===== src/rtl/bisect_sqrt.sv =====
// -----------------------------------------------------------------------------
// bisect_sqrt
//
// Integer square root by bisection. Returns the largest x in 0..255 with
// x*x <= target. Every midpoint lo + half is produced by an external adder
// whose latency is ADD_LATENCY cycles (0 = combinational). The multiply and
// compare are done internally.
//
// Ports
//   clock       rising-edge clock
//   reset       asynchronous, active-low reset
//   start       request a new run (only honoured in IDLE)
//   target      16-bit unsigned radicand, captured when start is accepted
//   add_a       adder operand A (interval low bound lo)
//   add_b       adder operand B (half-span of the interval)
//   add_sum     adder result add_a + add_b
//   busy        high from the cycle after an accepted start until DONE is left
//   done        one-cycle pulse while the result is valid
//   root        floor(sqrt(target)), held until the next run completes
//   iter_count  bisection iterations completed in the current or last run
//
// State table
//   IDLE  | waiting for start; operands parked at 0
//   ISSUE | operands for this iteration presented to the adder
//   WAIT  | ADD_LATENCY cycles for the adder result
//   EVAL  | mid = add_sum, square and compare, narrow [lo, hi]
//   DONE  | root valid, done pulse, operands parked at 0
// -----------------------------------------------------------------------------
module bisect_sqrt #(
    parameter int ADD_LATENCY = 1   // legal range 0..3
) (
    input  logic        clock,
    input  logic        reset,
    input  logic        start,
    input  logic [15:0] target,
    output logic [7:0]  add_a,
    output logic [7:0]  add_b,
    input  logic [7:0]  add_sum,
    output logic        busy,
    output logic        done,
    output logic [7:0]  root,
    output logic [3:0]  iter_count
);

    typedef enum logic [2:0] {
        IDLE  = 3'd0,
        ISSUE = 3'd1,
        WAIT  = 3'd2,
        EVAL  = 3'd3,
        DONE  = 3'd4
    } state_t;

    // WAIT is a down-counter that exits when it reaches zero, so it is
    // loaded with one less than the number of wait cycles.
    localparam logic [1:0] WAIT_LOAD = (ADD_LATENCY > 0) ? 2'(ADD_LATENCY - 1) : 2'd0;

    state_t      state;
    logic [15:0] tgt;
    logic [7:0]  lo;
    logic [7:0]  hi;
    logic [1:0]  wait_cnt;

    logic [7:0]  mid;
    logic [15:0] mid_sq;
    logic        fits;
    logic [7:0]  lo_nxt;
    logic [7:0]  hi_nxt;
    logic [8:0]  span_nxt;
    logic [7:0]  half_nxt;

    // Interval update for EVAL. The span is formed in 9 bits because the
    // initial interval 0..255 holds 256 values. A failing compare implies
    // mid >= 1 (0*0 <= any target), so mid - 1 cannot wrap.
    always_comb begin
        mid      = add_sum;
        mid_sq   = 16'(mid) * 16'(mid);
        fits     = (mid_sq <= tgt);
        lo_nxt   = fits ? mid : lo;
        hi_nxt   = fits ? hi  : (mid - 8'd1);
        span_nxt = {1'b0, hi_nxt} - {1'b0, lo_nxt} + 9'd1;
        half_nxt = span_nxt[8:1];
    end

    always_ff @(posedge clock or negedge reset) begin
        if (!reset) begin
            state      <= IDLE;
            tgt        <= '0;
            lo         <= '0;
            hi         <= '0;
            wait_cnt   <= '0;
            add_a      <= '0;
            add_b      <= '0;
            busy       <= 1'b0;
            done       <= 1'b0;
            root       <= '0;
            iter_count <= '0;
        end else begin
            case (state)
                IDLE: begin
                    done <= 1'b0;
                    if (start) begin
                        tgt        <= target;
                        lo         <= 8'd0;
                        hi         <= 8'd255;
                        iter_count <= 4'd0;
                        busy       <= 1'b1;
                        // Operands are registered on the way into ISSUE so
                        // they are already stable for the whole ISSUE cycle.
                        add_a      <= 8'd0;
                        add_b      <= 8'd128;
                        state      <= ISSUE;
                    end
                end

                ISSUE: begin
                    if (ADD_LATENCY == 0) begin
                        state <= EVAL;
                    end else begin
                        wait_cnt <= WAIT_LOAD;
                        state    <= WAIT;
                    end
                end

                WAIT: begin
                    if (wait_cnt == 2'd0) begin
                        state <= EVAL;
                    end else begin
                        wait_cnt <= wait_cnt - 2'd1;
                    end
                end

                EVAL: begin
                    lo         <= lo_nxt;
                    hi         <= hi_nxt;
                    iter_count <= iter_count + 4'd1;
                    if (lo_nxt == hi_nxt) begin
                        root  <= lo_nxt;
                        done  <= 1'b1;
                        add_a <= 8'd0;
                        add_b <= 8'd0;
                        state <= DONE;
                    end else begin
                        add_a <= lo_nxt;
                        add_b <= half_nxt;
                        state <= ISSUE;
                    end
                end

                DONE: begin
                    done  <= 1'b0;
                    busy  <= 1'b0;
                    state <= IDLE;
                end

                default: begin
                    state <= IDLE;
                    busy  <= 1'b0;
                    done  <= 1'b0;
                    add_a <= '0;
                    add_b <= '0;
                end
            endcase
        end
    end

endmodule


===== config.mk =====
export PLATFORM = asap7
export DESIGN_NAME = bisect_sqrt
export DESIGN_NICKNAME = d
export VERILOG_FILES = /design/src/rtl/bisect_sqrt.sv
export SDC_FILE = /design/constraint.sdc
export NUM_CORES = 1
export LEC_CHECK = 0
export ABC_AREA = 1
export ABC_CLOCK_PERIOD_IN_PS = 1885
export BUFFER_PORTS_ARGS = -buffer_cell BUFx2_ASAP7_75t_R
export CAP_MARGIN = 20
export CELL_PAD_IN_SITES_DETAIL_PLACEMENT = 0
export CELL_PAD_IN_SITES_GLOBAL_PLACEMENT = 1
export CORE_MARGIN = 3
export CORE_UTILIZATION = 40
export CORNER = WC
export DETAILED_ROUTE_END_ITERATION = 10
export HOLD_SLACK_MARGIN = 6.0
export PLACE_DENSITY_LB_ADDON = 0.12
export SYNTH_ARGS = -nofsm -noshare
export SYNTH_HDL_FRONTEND = slang
export SYNTH_SLANG_ARGS = --single-unit

===== constraint.sdc =====
# times in ps, capacitances in fF
create_clock -name clock -period 1885 [get_ports clock]
set_input_delay 377 -clock clock [delete_from_list [all_inputs] [get_ports clock]]
set_output_delay 377 -clock clock [all_outputs]
set_load 3 [all_outputs]

===== asap7_excerpts/config.mk =====
# Excerpt of asap7/config.mk
# The design's config.mk overrides what is set with ?=.
export DONT_USE_CELLS          = *x1p*_ASAP7* *xp*_ASAP7*
export DONT_USE_CELLS          += SDF* ICG*
export IO_PLACER_H             ?= M4
export IO_PLACER_V             ?= M5
export PLACE_DENSITY ?= 0.60
export MIN_ROUTING_LAYER       ?= M2
export MIN_CLK_ROUTING_LAYER   ?= M4
export MAX_ROUTING_LAYER       ?= M7

===== asap7_excerpts/tech.lef =====
# Excerpt of asap7/lef/asap7_tech_1x_201209.lef
LAYER M1
  TYPE ROUTING ;
  DIRECTION VERTICAL ;
  PITCH 0.036 ;
  WIDTH 0.018 ;
END M1
LAYER M2
  TYPE ROUTING ;
  DIRECTION HORIZONTAL ;
  WIDTH 0.018 ;
  PITCH 0.045 0.036 ;
END M2
LAYER M3
  TYPE ROUTING ;
  DIRECTION VERTICAL ;
  PITCH 0.036 ;
  WIDTH 0.018 ;
END M3
LAYER M4
  TYPE ROUTING ;
  DIRECTION HORIZONTAL ;
  PITCH 0.048 ;
  WIDTH 0.024 ;
END M4
LAYER M5
  TYPE ROUTING ;
  DIRECTION VERTICAL ;
  PITCH 0.048 ;
  WIDTH 0.024 ;
END M5
LAYER M6
  TYPE ROUTING ;
  DIRECTION HORIZONTAL ;
  PITCH 0.064 ;
  WIDTH 0.032 ;
END M6
LAYER M7
  TYPE ROUTING ;
  DIRECTION VERTICAL ;
  PITCH 0.064 ;
  WIDTH 0.032 ;
  TYPE ROUTING ;
  DIRECTION VERTICAL ;
END M7
# Excerpt of asap7/lef/asap7sc7p5t_28_R_1x_220121a.lef
SITE asap7sc7p5t
  CLASS CORE ;
  SIZE 0.054 BY 0.270 ;
END asap7sc7p5t

===== asap7_excerpts/setRC.tcl =====
# Excerpt of asap7/setRC.tcl
# kohm/um and fF/um, for estimates until the routed wires are extracted.
set_layer_rc -layer M2 -resistance 4.62311E-02 -capacitance 1.84542E-01
set_layer_rc -layer M3 -resistance 3.63251E-02 -capacitance 1.53955E-01
set_layer_rc -layer M4 -resistance 2.03083E-02 -capacitance 1.89434E-01
set_layer_rc -layer M5 -resistance 1.93005E-02 -capacitance 1.71593E-01
set_layer_rc -layer M6 -resistance 1.18619E-02 -capacitance 1.76146E-01
set_layer_rc -layer M7 -resistance 1.25311E-02 -capacitance 1.47030E-01
set_wire_rc -signal -resistance 3.23151E-02 -capacitance 1.73323E-01
set_wire_rc -clock -resistance 5.13971E-02 -capacitance 1.44549E-01

===== asap7_excerpts/cells.lib =====
/* Parts of the Liberty data used for synthesis and timing (excerpt, values as in the source). It
   holds, for a selection of cell families, the type with the most total area after synthesis of run
   1. It also covers part of the worst setup path after layout of run 1. Some of that path's arcs
   have their delay table, with only the index points near the path's slews and loads. Of an arc's
   conditions, only those that set its delay on the path are kept. All files have the units and
   conditions of the first. Everything else is left out. */
/* asap7/lib/NLDM/asap7sc7p5t_AO_RVT_SS_nldm_211120.lib.gz */
library (asap7sc7p5t_AO_RVT_SS_nldm_211120) {
  delay_model : table_lookup;
  capacitive_load_unit (1,ff);
  leakage_power_unit : "1pW";
  time_unit : "1ps";
  voltage_unit : "1V";
  nom_temperature : 100;
  nom_voltage : 0.63;
  operating_conditions (PVT_0P63V_100C) {
    process : 1;
    temperature : 100;
    voltage : 0.63;
  }
  lu_table_template (delay_template_7x7_x1) {
    variable_1 : input_net_transition;
    variable_2 : total_output_net_capacitance;
  }
  cell (AO21x1_ASAP7_75t_R) {
    area : 0.08748;
    pin (Y) {
      direction : output;
      function : "(A1 * A2) + (B)";
      max_capacitance : 46.08;
      timing () {
        related_pin : "B";
        timing_sense : positive_unate;
        timing_type : combinational;
        when : "(!A1 * A2)";
        cell_rise (delay_template_7x7_x1) {
          index_1 ("20, 40");
          index_2 ("0.72, 1.44");
          values ( \
            "25.0036, 29.9268", \
            "30.6768, 35.6699" \
          );
        }
      }
    }
    pin (A1) {
      direction : input;
      capacitance : 0.514506;
    }
    pin (A2) {
      direction : input;
      capacitance : 0.528252;
    }
    pin (B) {
      direction : input;
      capacitance : 0.529141;
    }
  }
}
/* asap7/lib/NLDM/asap7sc7p5t_INVBUF_RVT_SS_nldm_220122.lib.gz */
library (asap7sc7p5t_INVBUF_RVT_SS_nldm_211120) {
  lu_table_template (delay_template_7x7_x1) {
    variable_1 : input_net_transition;
    variable_2 : total_output_net_capacitance;
  }
  cell (BUFx3_ASAP7_75t_R) {
    area : 0.08748;
    pin (Y) {
      direction : output;
      function : "A";
      max_capacitance : 92.16;
      timing () {
        related_pin : "A";
        timing_sense : positive_unate;
        timing_type : combinational;
        cell_fall (delay_template_7x7_x1) {
          index_1 ("20, 40");
          index_2 ("2.88, 5.76, 11.52");
          values ( \
            "33.4763, 39.1304, 49.1311", \
            "40.4033, 46.0787, 56.0753" \
          );
        }
      }
    }
    pin (A) {
      direction : input;
      capacitance : 0.587707;
    }
  }
  cell (INVx1_ASAP7_75t_R) {
    area : 0.04374;
    leakage_power () {
      value : 707.158;
    }
    pin (Y) {
      direction : output;
      function : "!A";
      max_capacitance : 46.08;
      timing () {
        related_pin : "A";
        timing_sense : negative_unate;
        timing_type : combinational;
        cell_fall (delay_template_7x7_x1) {
          index_1 ("20, 40, 80, 160");
          index_2 ("0.72, 1.44, 2.88");
          values ( \
            "13.3213, 17.2632, 24.2587", \
            "17.9629, 23.5335, 31.9242", \
            "24.2246, 32.2549, 44.0278", \
            "32.7812, 43.8698, 60.0924" \
          );
        }
      }
    }
    pin (A) {
      direction : input;
      capacitance : 0.578766;
    }
  }
}
/* asap7/lib/NLDM/asap7sc7p5t_SEQ_RVT_SS_nldm_220123.lib */
library (asap7sc7p5t_SEQ_RVT_SS_nldm_220123) {
  cell (DFFASRHQNx1_ASAP7_75t_R) {
    area : 0.37908;
    leakage_power () {
      value : 4004.39;
    }
    pin (QN) {
      direction : output;
      function : "IQN";
      max_capacitance : 46.08;
    }
    pin (CLK) {
      direction : input;
      capacitance : 0.433982;
    }
    pin (D) {
      direction : input;
      capacitance : 0.527811;
    }
    pin (RESETN) {
      direction : input;
      capacitance : 0.704025;
    }
    pin (SETN) {
      direction : input;
      capacitance : 1.02641;
    }
    ff (IQN,IQNN) {
      clear : "!SETN";
      clocked_on : "CLK";
      next_state : "!D";
      preset : "!RESETN";
    }
  }
}
/* asap7/lib/NLDM/asap7sc7p5t_SIMPLE_RVT_SS_nldm_211120.lib.gz */
library (asap7sc7p5t_SIMPLE_RVT_SS_nldm_211120) {
  lu_table_template (delay_template_7x7_x1) {
    variable_1 : input_net_transition;
    variable_2 : total_output_net_capacitance;
  }
  cell (AND2x2_ASAP7_75t_R) {
    area : 0.08748;
    pin (Y) {
      direction : output;
      function : "(A * B)";
      max_capacitance : 92.16;
      timing () {
        related_pin : "B";
        timing_sense : positive_unate;
        timing_type : combinational;
        cell_fall (delay_template_7x7_x1) {
          index_1 ("80, 160");
          index_2 ("1.44, 2.88");
          values ( \
            "52.0512, 57.0897", \
            "67.3305, 72.7524" \
          );
        }
      }
    }
    pin (A) {
      direction : input;
      capacitance : 0.447496;
    }
    pin (B) {
      direction : input;
      capacitance : 0.490388;
    }
  }
  cell (FAx1_ASAP7_75t_R) {
    area : 0.20412;
    pin (CON) {
      direction : output;
      function : "(!A * !B) + (!A * !CI) + (!B * !CI)";
      max_capacitance : 46.08;
    }
    pin (SN) {
      direction : output;
      function : "(A * B * !CI) + (A * !B * CI) + (!A * B * CI) + (!A * !B * !CI)";
      max_capacitance : 46.08;
      timing () {
        related_pin : "CI";
        timing_sense : positive_unate;
        timing_type : combinational;
        when : "(!A * B)";
        cell_fall (delay_template_7x7_x1) {
          index_1 ("10, 20, 40, 80");
          index_2 ("1.44, 2.88");
          values ( \
            "79.6795, 123.472", \
            "82.4697, 126.206", \
            "87.9102, 131.954", \
            "100.168, 144.873" \
          );
        }
      }
    }
    pin (A) {
      direction : input;
      capacitance : 1.68142;
    }
    pin (B) {
      direction : input;
      capacitance : 1.83977;
    }
    pin (CI) {
      direction : input;
      capacitance : 1.3961;
    }
  }
  cell (NAND2x1_ASAP7_75t_R) {
    area : 0.08748;
    leakage_power () {
      value : 1019.9;
    }
    pin (Y) {
      direction : output;
      function : "(!A) + (!B)";
      max_capacitance : 46.08;
    }
    pin (A) {
      direction : input;
      capacitance : 0.924899;
    }
    pin (B) {
      direction : input;
      capacitance : 0.924444;
    }
  }
  cell (NOR2x1_ASAP7_75t_R) {
    area : 0.08748;
    leakage_power () {
      value : 1352.53;
    }
    pin (Y) {
      direction : output;
      function : "(!A * !B)";
      max_capacitance : 46.08;
    }
    pin (A) {
      direction : input;
      capacitance : 0.940205;
    }
    pin (B) {
      direction : input;
      capacitance : 0.955654;
    }
  }
  cell (OR3x1_ASAP7_75t_R) {
    area : 0.08748;
    pin (Y) {
      direction : output;
      function : "(A) + (B) + (C)";
      max_capacitance : 46.08;
      timing () {
        related_pin : "A";
        timing_sense : positive_unate;
        timing_type : combinational;
        cell_fall (delay_template_7x7_x1) {
          index_1 ("10, 20");
          index_2 ("1.44, 2.88");
          values ( \
            "46.5391, 55.5728", \
            "48.7517, 57.772" \
          );
        }
      }
    }
    pin (A) {
      direction : input;
      capacitance : 0.549179;
    }
    pin (B) {
      direction : input;
      capacitance : 0.510903;
    }
    pin (C) {
      direction : input;
      capacitance : 0.511424;
    }
  }
}

[Word level (Yosys, flattened, before mapping)]
Cells that the tools add are included.
Storage, ports and cells
  flip-flop bits (word level): 67
  output and inout port bits: 30
  logic and storage cells: 68
Cells by class
  $add $sub $neg: 5
  $mul: 1
  order comparisons: 1
  eq/ne operators: 9
  mux-type cells: 23
  bitwise operators: 3
  reduce and logical (&&, ||, !) cells: 15
Operators by type and width (number)
  $mux 8: 7
  $pmux 8 s3: 2
  $pmux 8 s2: 2
  $le 16x16->1: 1
  $mul 8x8->16: 1
  $reduce_and 2->1: 8
  $pmux 3 s4: 1
  $add 9x1->9 const B: 1
  $mux 3: 3
  $sub 8x8->9: 1
  $eq 8x8->1: 1
  $ne 2x2->1 const B: 4
  $pmux 4 s2: 1
  $sub 8x1->8 const B: 1
  $eq 3x2->1 const B: 2
  $reduce_or 3->1: 2
  $add 4x1->4 const B: 1
  $mux 4: 1
  $pmux 1 s2: 2
  $pmux 2 s2: 1
  $reduce_bool 2->1: 2
  $eq 3x1->1 const B: 1
  $eq 3x3->1 const B: 1
  $logic_not 3->1: 1
  other kinds (6): 9

[Logic depth before layout (Yosys ltp)]
Gate-level depths: netlist of run 1.
  depth in word-level cells: 7
  gate-level depth with buffers: 43
  depth with buffers taken out: 39

[Least setup slack after synthesis of run 1]
No wires, ideal clock.
  path type: input-to-reg
  start: input port add_sum[6]
  end: register root[7]
  setup time: 34.1 ps
  arrival: 1755.8 ps
  data required time: 1850.9 ps
  path slack: 95.1 ps
  cell stages on the path: 42
  cell sequence: BUFx2 AND2x2 NOR2x1 AO21x1 INVx1 AO32x1 BUFx2 FAx1 INVx1 FAx1 INVx1 FAx1 NOR2x1 INVx1 NAND2x1 INVx1 NAND2x1 NOR2x1 [6 not listed] OAI21x1 OAI21x1 INVx1 OAI21x1 NOR2x1 AOI21x1 BUFx5 NAND2x2 OAI21x1 NAND2x1 AND3x1 INVx1 OR3x1 NOR2x2 NAND2x2 BUFx6f NOR2x1 AO21x2
On the way
  cells in the longest elaborated chain, start to end: 5
  elaborated cells on any way between the ends: 7
Ends and longest elaborated chain
  start, declared: RTL line 38  | input logic [7:0] add_sum,
  $mul 8x8->16: RTL line 76  | mid_sq = 16'(mid) * 16'(mid);
  $le 16x16->1: RTL line 77  | fits = (mid_sq <= tgt);
  $mux 8, on equally long branches: RTL line 78, 79
  $eq 8x8->1: RTL line 136  | if (lo_nxt == hi_nxt) begin
  $reduce_and 2->1 (no source line)
  end signal, assigned: RTL line 137  | root <= lo_nxt;
  end, declared: RTL line 41  | output logic [7:0] root,
Several ways; a longest one is shown, not always the timed one.
A chain may end at the register's enable or synchronous reset.

[Final worst setup path of run 1]
  start: input port add_sum[1]
  end: register root[5]
The elaborated chain is that of the path after synthesis.

[Cells and area after synthesis of run 1, for the excerpt's cell types]
Instances and area
  DFFASRHQNx1: number 67, area 25.398 µm²
  NAND2x1: number 126, area 11.022 µm²
  NOR2x1: number 80, area 6.998 µm²
  INVx1: number 140, area 6.124 µm²
  AO21x1: number 55, area 4.811 µm²
  AND2x2: number 43, area 3.762 µm²
  FAx1: number 15, area 3.062 µm²
  OR3x1: number 6, area 0.525 µm²
  BUFx3: number 3, area 0.262 µm²
  other types (32): number 281, area 35.050 µm²
  total: number 816, area 97.015 µm²

[Slew, load and delay along the final worst setup path of run 1]
Extracted parasitics: loads include the wires, and delays are computed at the effective capacitance, not at the whole load.
Launch
  path type: input-to-reg
  input arrival: 377.0 ps
Arc by arc
  BUFx2: pins A to Y, edges rise to rise, wire delay to the input 0.2 ps, slew at the input 0.7 ps, load capacitance 1.93 fF, arc delay 24.4 ps, output arrival 401.6 ps
  BUFx2: pins A to Y, edges rise to rise, wire delay to the input 0.3 ps, slew at the input 20.3 ps, load capacitance 8.69 fF, arc delay 53.9 ps, output arrival 455.9 ps
  AND2x2: pins B to Y, edges rise to rise, wire delay to the input 0.4 ps, slew at the input 70.0 ps, load capacitance 2.32 fF, arc delay 49.5 ps, output arrival 505.9 ps
  AO21x1: pins B to Y, edges rise to rise, wire delay to the input 0.1 ps, slew at the input 26.2 ps, load capacitance 1.13 fF, arc delay 29.6 ps, output arrival 535.5 ps
  OA21x2: pins B to Y, edges rise to rise, wire delay to the input 0.1 ps, slew at the input 24.9 ps, load capacitance 0.93 fF, arc delay 34.4 ps, output arrival 570.0 ps
  XNOR2x2: pins B to Y, edges rise to fall, wire delay to the input 0.1 ps, slew at the input 16.2 ps, load capacitance 1.49 fF, arc delay 54.9 ps, output arrival 625.0 ps
  FAx1: pins CI to SN, edges fall to fall, wire delay to the input 0.1 ps, slew at the input 18.9 ps, load capacitance 1.92 fF, arc delay 96.5 ps, output arrival 721.6 ps
  FAx1: pins B to SN, edges fall to fall, wire delay to the input 0.1 ps, slew at the input 96.1 ps, load capacitance 4.29 fF, arc delay 189.9 ps, output arrival 911.6 ps
  FAx1: pins B to CON, edges fall to rise, wire delay to the input 0.7 ps, slew at the input 165.1 ps, load capacitance 0.62 fF, arc delay 65.8 ps, output arrival 978.1 ps
  INVx1: pins A to Y, edges rise to fall, wire delay to the input 0.0 ps, slew at the input 87.0 ps, load capacitance 1.44 fF, arc delay 33.3 ps, output arrival 1011.4 ps
  FAx1: pins CI to SN, edges fall to fall, wire delay to the input 0.1 ps, slew at the input 35.3 ps, load capacitance 2.33 fF, arc delay 113.0 ps, output arrival 1124.5 ps
  AND2x2: pins B to Y, edges fall to fall, wire delay to the input 0.3 ps, slew at the input 120.1 ps, load capacitance 1.52 fF, arc delay 60.0 ps, output arrival 1184.7 ps
  [7 not listed]
  AOI21x1: pins B to Y, edges rise to fall, wire delay to the input 0.1 ps, slew at the input 38.3 ps, load capacitance 2.72 fF, arc delay 28.7 ps, output arrival 1451.3 ps
  BUFx3: pins A to Y, edges fall to fall, wire delay to the input 0.2 ps, slew at the input 36.8 ps, load capacitance 9.16 fF, arc delay 50.1 ps, output arrival 1501.6 ps
  NAND2x2: pins B to Y, edges fall to rise, wire delay to the input 1.6 ps, slew at the input 40.3 ps, load capacitance 1.21 fF, arc delay 22.3 ps, output arrival 1525.5 ps
  OAI21x1: pins B to Y, edges rise to fall, wire delay to the input 0.1 ps, slew at the input 30.5 ps, load capacitance 4.17 fF, arc delay 35.1 ps, output arrival 1560.7 ps
  NAND2x1: pins A to Y, edges fall to rise, wire delay to the input 0.5 ps, slew at the input 53.4 ps, load capacitance 1.91 fF, arc delay 39.8 ps, output arrival 1601.0 ps
  AND3x1: pins A to Y, edges rise to rise, wire delay to the input 0.1 ps, slew at the input 45.5 ps, load capacitance 1.59 fF, arc delay 50.4 ps, output arrival 1651.4 ps
  INVx1: pins A to Y, edges rise to fall, wire delay to the input 0.2 ps, slew at the input 32.7 ps, load capacitance 0.74 fF, arc delay 16.4 ps, output arrival 1668.0 ps
  OR3x1: pins A to Y, edges fall to fall, wire delay to the input 0.1 ps, slew at the input 16.0 ps, load capacitance 2.15 fF, arc delay 52.2 ps, output arrival 1720.3 ps
  NOR2x2: pins B to Y, edges fall to rise, wire delay to the input 0.3 ps, slew at the input 33.9 ps, load capacitance 3.73 fF, arc delay 28.0 ps, output arrival 1748.6 ps
  NAND2x2: pins B to Y, edges rise to fall, wire delay to the input 0.8 ps, slew at the input 38.3 ps, load capacitance 14.19 fF, arc delay 47.0 ps, output arrival 1796.3 ps
  NOR2x1: pins B to Y, edges fall to rise, wire delay to the input 4.3 ps, slew at the input 95.5 ps, load capacitance 0.60 fF, arc delay 24.9 ps, output arrival 1825.6 ps
  AO21x1: pins B to Y, edges rise to rise, wire delay to the input 0.0 ps, slew at the input 33.9 ps, load capacitance 0.74 fF, arc delay 29.1 ps, output arrival 1854.7 ps
At the end point
  arrival: 1854.8 ps
  data required time: 1948.9 ps
  path slack: 94.1 ps

==> flow_summary.toml, run 1 <==
[timing]
fmax_mhz = 558
whs_ps = 80.7
drv_slew = 0
skew_ps = 7.53
rsz0062_at_grt = "false"
tightest_slew_ps = 250
setup_viol = 0
worst_slack_ps = 94.1
setup-tns-final_ps = 0
slew_headroom_pct = 22.0
layout_min_cycle_time_ps = 1791
hold_viol_final = 0
fin_crit_sh_pct = 95.0

[synth]
syn_avg_cell_area_sq_um = 0.119
netlist_area_sq_um = 97.0
yosysSeqAreaShare_pct = 26.2
yosys_register_bits = 67
synthCells = 816
ys_types = 41
yosysWarnings = 1

[worst_setup_path]
rr_worst_depth = 20
crit_arrival_ps = 1855
worstSetupPathType = "primary input to register"
path_max_fanout = 17
end_kind = "register"
critPathSlowestCell = "FAx1"
startpoint_type = "primary input"
rr_startpoint = "tgt[7]"
rr_endpoint = "root[5]"
r2r_slack_ps = 1014
critPathMaxStageDelay_ps = 190
required_ps = 1949

[floorplanning]
row_count = 56
die_area_sq_um = 465
core_area_sq_um = 234
die_w_um = 21.6
start_util_pct = 41.4
io_pins = 57
die_h_um = 21.6

[clock_tree]
worstSkewPairLatency_ps = 96
root_buffer = "BUFx4"
cts_setup_buffers = 0
ctsHoldBuffers = 0
ctsHtreeMaxLevel = 3
cts_tree = "built"
cts.repair.resized = 0
cts_made_buffers = 9
cts_sinks = 67
clk_pin_slew_ps = 39
clockBufferDepth = 2

[finish]
n_antenna_cell = 0
layoutNonFillerInstCount = 1056
drive_above_1_share_pct = 23.1
fillers = 1274
fin_nets = 981
layout.cells.most_common_list = "140 x INVx1, 126 x NAND2x1, 80 x NOR2x1, 74 x BUFx2"
final_common_cell = "INVx1"
area_delta_synth_final_pct = 11.5
seq_area_sq_um = 25.4
multi_input_comb_area_sq_um = 62.2

[power]
clkPwrFrac_pct = 7.4
powerDensity_mw_per_mm2 = 3210
intPower_w = 0.000163
p_seq_share_pct = 17.2
power_switching_w = 0.000182
sw_frac_of_total_pct = 52.6
peakVddDrop_uv = 1120
p_leak_nw = 983
pwr-share-comb_pct = 75.3

[detailed_routing]
drtIter0Drc = 143
drt_pre_antenna_iters = 3
drtAntennaViolNets = 0
num_vias = 6858
route.detailed.drc = 0
drt-total-wl_um = 2140
wl_per_cell_um = 2.03
viasPerCell = 6.49

[grt]
grtUsageTotal_pct = 5.62
grt_pass1_wl_um = 3390
grt_max_degree = 37
grt_overflow = 0
first_global_vias = 6573

[job]
drv_cap = 0

[min_path]
worstHoldPathCells = 1
worstHoldStart = "wait_cnt[0]"
hold_end = "wait_cnt[0]"
hp-class = "register to register"

[place]
dp_slack_ps = -11.4
hpwl_um = 1770
dp.cells = 1040
place_congestion = 0.538
port_buffers = 56

[status]
outcome = "complete, no violations"
## critical path: cells and delay by family
family                   cells  cell delay, ps
XOR/XNOR                     1              55
adder cells (fa/ha/maj)      4             465
buffers and inverters        7             216
AND/OR/NAND/NOR             13             536
AO/OA/AOI/OAI                6             193
## worst max path at each step
stage / start / to / depth (start not counted)
detailed placement: add_sum[1] / add_b[5] / 32
finish: add_sum[1] / root[5] / 31
CTS: add_sum[1] / add_b[7] / 32
floorplan: add_sum[6] / root[7] / 42
global placement: add_sum[5] / add_b[7] / 32
global route: add_sum[1] / add_b[6] / 31
## power by group through the flow
stage	combinational, W	sequential, W	clock, W
floorplan	0.000233	0.0000592	0
global placement	0.000261	0.0000607	0
detailed placement	0.000262	0.0000608	0
CTS	0.000264	0.0000599	0.0000263
global route	0.000277	0.0000607	0.0000273
finish	0.000261	0.0000597	0.0000258
## metal layers
| layer | routed length [um] | track usage [%] | share of wire [%] |
|---|---|---|---|
| M3 | 1100 | 12.0 | 51 |
| M7 | 0 | 0 | 0 |
| M6 | 0 | 0 | 0 |
| M2 | 803 | 11.7 | 38 |
| M5 | 59 | 1.17 | 2.8 |
| M4 | 176 | 2.33 | 8.2 |
## flip-flops by register name, indices dropped and copies added, names as in the netlist
| register | flops |
|---|---|
| tgt | 16 |
| add_a | 8 |
| add_b | 8 |
| hi | 8 |
| lo | 8 |
| root | 8 |
| iter_count | 4 |
| state | 3 |
| wait_cnt | 2 |
| busy | 1 |
| done | 1 |
## synth_stat cells (all sizes together)
cell type | number | area [sq um]
AOI22 | 8 | 1.17
INV | 145 | 6.43
NOR3 | 9 | 1.44
DFFASRHQN | 67 | 25.4
AO221 | 1 | 0.146
AND2 | 47 | 4.34
XNOR2 | 7 | 1.12
OR2 | 3 | 0.262
AOI211 | 3 | 0.525
AOI21 | 49 | 5.72
AO32 | 7 | 0.816
AO22 | 10 | 1.31
MAJ | 1 | 0.131
OA21 | 10 | 1.02
OR4 | 4 | 0.408
TIEHI | 1 | 0.0437
AO21 | 56 | 4.91
OR3 | 6 | 0.525
FA | 15 | 3.06
OAI21 | 51 | 5.95
NAND2 | 139 | 12.9
NOR2 | 86 | 7.87
AND4 | 1 | 0.102
BUF | 32 | 2.90
OAI22 | 3 | 0.437
NAND3 | 12 | 2.06
OA211 | 1 | 0.117
XOR2 | 30 | 4.83
AND3 | 12 | 1.05
## logic make-up after synthesis
logic type,share of synthesized area [%]
simple gates,31.9
compound gates,22.8
buf+inv,9.62
flops,26.2
xor+xnor,6.13
fa+ha+maj,3.29
other cells,0.0451
## through the flow
step / cell area (sq um) / total power, W / utilization [%]
2_1_floorplan: 99.9 / 0.000292 / -
3_3_place_gp: 106 / 0.000322 / 45.3
3_5_place_dp: 106 / 0.000323 / 45.3
4_1_cts: 108 / 0.000350 / 46.1
5_1_grt: 108 / 0.000365 / 46.1
6_report: 108 / 0.000347 / 46.1
## cell type report
cell class,count,area share (%)
clock buffer,11,1.23
clock inverter,5,0.661
inverter,145,5.95
multi-input combinational,571,57.6
sequential,67,23.5
tap,112,3.02
tie,67,2.71
timing repair buffer,78,5.39
Note: power is estimated with default switching activity, not from simulation.
==> run 2, diff against run 1 <==
- CORE_ASPECT_RATIO: default -> 1.5
==> flow_summary.toml, run 2 (synthesis gave the netlist of run 1 again) <==
[status]
outcome = "complete, no violations"

[detailed_routing]
drtAntennaViolNets = 0
viasPerCell = 6.17
m2Wirelength_um = 716
route.detailed.drc = 0
dr_wl_m3_um = 1150
drt-total-wl_um = 2080
wl_m4_um = 133
drt_pre_antenna_iters = 4
drtIter0Drc = 90
num_vias = 6645
wl_per_cell_um = 1.93

[timing]
whs_ps = 82.4
fmax_mhz = 564
worst_slack_ps = 112
fin_crit_sh_pct = 94.0
layout_min_cycle_time_ps = 1773
setup_viol = 0
skew_ps = 7.04
tightest_slew_ps = 246
hold_viol_final = 0
rsz0062_at_grt = "false"
drv_slew = 0
slew_headroom_pct = 23.1

[power]
peakVddDrop_uv = 850
p_leak_nw = 971
powerDensity_mw_per_mm2 = 3150

[worst_setup_path]
crit_arrival_ps = 1836
crit_start = "add_sum[0]"
rr_worst_depth = 20
crit_top_cell = "INVx1"
required_ps = 1948
critPathMaxStageDelay_ps = 106
cp-endpoint = "add_b[5]"
end_kind = "register"
path_max_fanout = 29
startpoint_type = "primary input"
rr_endpoint = "add_b[6]"
r2r_slack_ps = 1011
rr_startpoint = "tgt[7]"
worstSetupPathType = "primary input to register"
critPathSlowestCell = "FAx1"

[floorplanning]
row_count = 69
die_w_um = 18.7
start_util_pct = 41.0
io_pins = 57
die_h_um = 25.1
die_area_sq_um = 469
core_area_sq_um = 236

[clock_tree]
clk_pin_slew_ps = 37
ctsHtreeMaxLevel = 3
clockBufferDepth = 2
ctsHoldBuffers = 0
cts_setup_buffers = 0
root_buffer = "BUFx4"
worstSkewPairLatency_ps = 95
cts.repair.resized = 0
cts_made_buffers = 9
cts_tree = "built"
cts_sinks = 67

[finish]
final_common_cell = "INVx1"
fin_nets = 976
layoutNonFillerInstCount = 1077
regMostFlops = "tgt"
layout.cells.most_common_list = "140 x INVx1, 126 x NAND2x1, 80 x NOR2x1, 70 x BUFx2"
largest_register_ffs = 16
finish.utilization_pct = 45.7
drive_above_1_share_pct = 22.7
final_area_sq_um = 108
area_delta_synth_final_pct = 11.4
n_antenna_cell = 0

[job]
drv_cap = 0

[grt]
grt_overflow = 0
grt_max_degree = 36
grtUsageTotal_pct = 5.51
grt_pass1_wl_um = 3290
first_global_vias = 6425

[place]
dp_slack_ps = -0.857
port_buffers = 56
hpwl_um = 1760
dp.cells = 1061
placed_area_sq_um = 106
place_congestion = 0.546

[min_path]
hp-class = "register to register"
run 2: cell types whose count changed in the layout (fill, tap and decap cells not counted):
cell | previous run | this run
BUFx2 | 74 | 70
BUFx10 | 2 | 0
CKINVDCx5p33 | 1 | 0
INVx4 | 0 | 2
INVx6 | 1 | 0
BUFx8 | 0 | 1
run 2: layout make-up:
type	instances	area (sq um)
fillers	1342	128
multi-input cells	571	62.2
flip-flops and latches	67	25.4
inverters	145	6.43
repair buffers	73	5.47
well taps	138	4.02
tie cells	67	2.93
clock buffers	11	1.17
clock inverters	5	0.452
run 2: through the flow:
stage	total power (W)	TNS (ps)
floorplan	0.000292	0
global placement	0.000322	0
detailed placement	0.000322	-0.857
CTS	0.000346	0
global route	0.000360	0
finish	0.000341	0
run 2: how the worst min path moves through the flow:
stage / to / depth (start not counted) / slack (ps) / start
detailed placement: add_b[0] / 1 / 83 / add_b[0]
CTS: iter_count[3] / 1 / 83 / iter_count[3]
global placement: iter_count[3] / 1 / 82 / iter_count[3]
finish: iter_count[3] / 1 / 82 / iter_count[3]
global route: add_b[0] / 1 / 86 / add_b[0]
floorplan: add_b[0] / 1 / 79 / add_b[0]
run 2: critical path: cells and delay by family:
kind | cells | cell delay, ps
AND/OR/NAND/NOR | 15 | 490
AO/OA/AOI/OAI | 11 | 392
buffers and inverters | 11 | 326
adder cells (fa/ha/maj) | 3 | 236
run 2: power breakdown:
group	internal, W	total [W]	switching [W]
clock	0.00000964	0.0000227	0.0000131
sequential	0.0000496	0.0000598	0.0000101
combinational	0.000101	0.000259	0.000157
run 2: routing by layer:
metal / part of all wire, % / up-vias / track usage, %
M1: - / 2700 / -
M2: 34 / 3722 / 10.2
M3: 55 / 175 / 12.8
M4: 6.4 / 46 / 1.91
M5: 3.5 / 2 / 1.54
M6: 0 / 0 / 0
M7: 0 / - / 0
==> run 3, diff against run 2 <==
- ABC_CLOCK_PERIOD_IN_PS: 1885 -> 1656
- clock period: 1885 -> 1656 ps (I/O delays scaled with it)
==> flow_summary.toml, run 3 (synthesis gave the netlist of run 1 again) <==
[clock_tree]
root_buffer = "BUFx4"
clk_pin_slew_ps = 39
worstSkewPairLatency_ps = 96
cts_sinks = 67
cts_made_buffers = 9
ctsHtreeMaxLevel = 3
cts_tree = "built"
clockBufferDepth = 2

[detailed_routing]
route.detailed.drc = 0
num_vias = 7387
viasPerCell = 5.93
wl_per_cell_um = 1.85
drtIter0Drc = 94
drt-total-wl_um = 2310
drt_pre_antenna_iters = 6
drtAntennaViolNets = 0

[min_path]
worstHoldPathCells = 1
hp-class = "register to register"
hold_end = "iter_count[3]"
worstHoldStart = "iter_count[3]"

[timing]
skew_ps = 7.63
fin_crit_sh_pct = 97.0
whs_ps = 84.1
layout_min_cycle_time_ps = 1606
fmax_mhz = 623
tightest_slew_ps = 257
slew_headroom_pct = 19.7
drv_slew = 0
hold_viol_final = 0
rsz0062_at_grt = "true"
setup_viol = 0

[place]
place_congestion = 0.538
hpwl_um = 1910
placed_area_sq_um = 117
dp.cells = 1182
port_buffers = 56

[finish]
final_common_cell = "BUFx2"
layoutNonFillerInstCount = 1246
final_area_sq_um = 127
drive_above_1_share_pct = 38.4
layout.cells.most_common_list = "175 x BUFx2, 133 x INVx1, 97 x NAND2x1, 72 x NOR2x1"
n_antenna_cell = 0
area_delta_synth_final_pct = 30.6
regMostFlops = "tgt"
largest_register_ffs = 16
fin_nets = 1145

[status]
outcome = "complete, no violations"

[worst_setup_path]
rr_worst_depth = 22
required_ps = 1723
crit_top_cell = "NAND2x1"
crit_arrival_ps = 1673
critical_path.top_delay_family = "simple AND/OR/NAND/NOR gates"
worstSetupPathType = "primary input to register"
critPathSlowestCell = "OR4x1"
rr_endpoint = "root[3]"
startpoint_type = "primary input"
path_buf_inv = 13
path_max_fanout = 8
rr_startpoint = "tgt[7]"
r2r_slack_ps = 786
critPathMaxStageDelay_ps = 68
end_kind = "register"

[power]
pwr-share-comb_pct = 81.5
p_leak_nw = 1310
peakVddDrop_uv = 1230
p_seq_share_pct = 13.3
sw_frac_of_total_pct = 47.3
power_switching_w = 0.000245
intPower_w = 0.000272
powerDensity_mw_per_mm2 = 4090
clkPwrFrac_pct = 5.2

[floorplanning]
io_pins = 57
core_area_sq_um = 236
start_util_pct = 41.0
die_h_um = 25.1
die_area_sq_um = 469
row_count = 69
die_w_um = 18.7

[grt]
grt_pass1_wl_um = 3530
grtUsageTotal_pct = 5.85
grt_overflow = 0
grt_max_degree = 37
first_global_vias = 7254

[job]
drv_cap = 0
[run 3: cell types whose count changed in the layout (fill, tap and decap cells not counted), sizes merged]
cell     previous run  this run
CKINVDC             0         1
BUF                84       252
[run 3: stage by stage]
| step | setup slack (ps) | TNS [ps] | utilization [%] | power (W) |
|---|---|---|---|---|
| after floorplan | -44.9 | -331 | - | 0.000337 |
| after global placement | -91.2 | -1833 | 49.3 | 0.000421 |
| after detailed placement | -104 | -2292 | 49.3 | 0.000424 |
| after CTS | 1.18 | 0 | 50.1 | 0.000453 |
| after global routing | -19.4 | -167 | 53.6 | 0.000542 |
| final | 49.9 | 0 | 53.6 | 0.000519 |
[run 3: timing repair]
action | CTS | global route
endpoints found under the hold margin | 0 | 0
hold buffers | 0 | 0
resized for setup | 0 | 98
setup buffers | 0 | 48
endpoints found under the setup margin | 0 | 25
[run 3: routing by layer]
metal / global-route usage (%) / wire, um / vias up
M1: - / - / 3037
M2: 10.4 / 764 / 4104
M3: 14.2 / 1350 / 197
M4: 1.90 / 130 / 49
M5: 1.45 / 61 / 0
M6: 0 / 0 / 0
M7: 0 / 0 / -
[run 3: power groups by stage]
stage / Combinational [W] / Clock (W) / Sequential [W]
after floorplan: 0.000270 / 0 / 0.0000674
after global placement: 0.000352 / 0 / 0.0000693
after detailed placement: 0.000355 / 0 / 0.0000697
after CTS: 0.000357 / 0.0000276 / 0.0000687
after global routing: 0.000443 / 0.0000290 / 0.0000700
final: 0.000423 / 0.0000271 / 0.0000690
[run 3: worst reg2reg max path, stage delays in order, from the launching register on]
cell         delay [ps]
DFFASRHQNx1         121
AND2x2               52
OR4x1                51
INVx1                21
AND3x1               47
AND3x1               40
OA21x2               35
INVx1                16
NOR3x1               25
AOI21x1              29
BUFx10               52
BUFx6f               33
BUFx6f               25
NAND2x2              15
OAI21x1              23
NAND2x1              26
NAND2x1              17
OR4x1                75
NOR2x2               28
NAND2x2              20
BUFx6f               48
NOR2x1               19
AO21x1               25
[run 3: area by class of cell]
| type | count | area [sq um] |
|---|---|---|
| well taps | 138 | 4.02 |
| fillers | 1390 | 110 |
| flip-flops and latches | 67 | 25.4 |
| multi-input cells | 571 | 64.8 |
| clock inverters | 6 | 0.773 |
| tie cells | 67 | 2.93 |
| clock buffers | 10 | 1.12 |
| inverters | 145 | 6.56 |
| repair buffers | 242 | 21.1 |
[run 3: how the worst max path moves through the flow]
stage	from	endpoint	slack [ps]	cells past startpoint
after floorplan	add_sum[6]	root[7]	-45	42
final	add_sum[1]	root[3]	50	41
after CTS	add_sum[6]	add_b[6]	1	36
after global routing	add_sum[2]	add_b[7]	-19	38
after global placement	add_sum[5]	add_b[6]	-91	33
after detailed placement	add_sum[6]	add_b[7]	-104	41
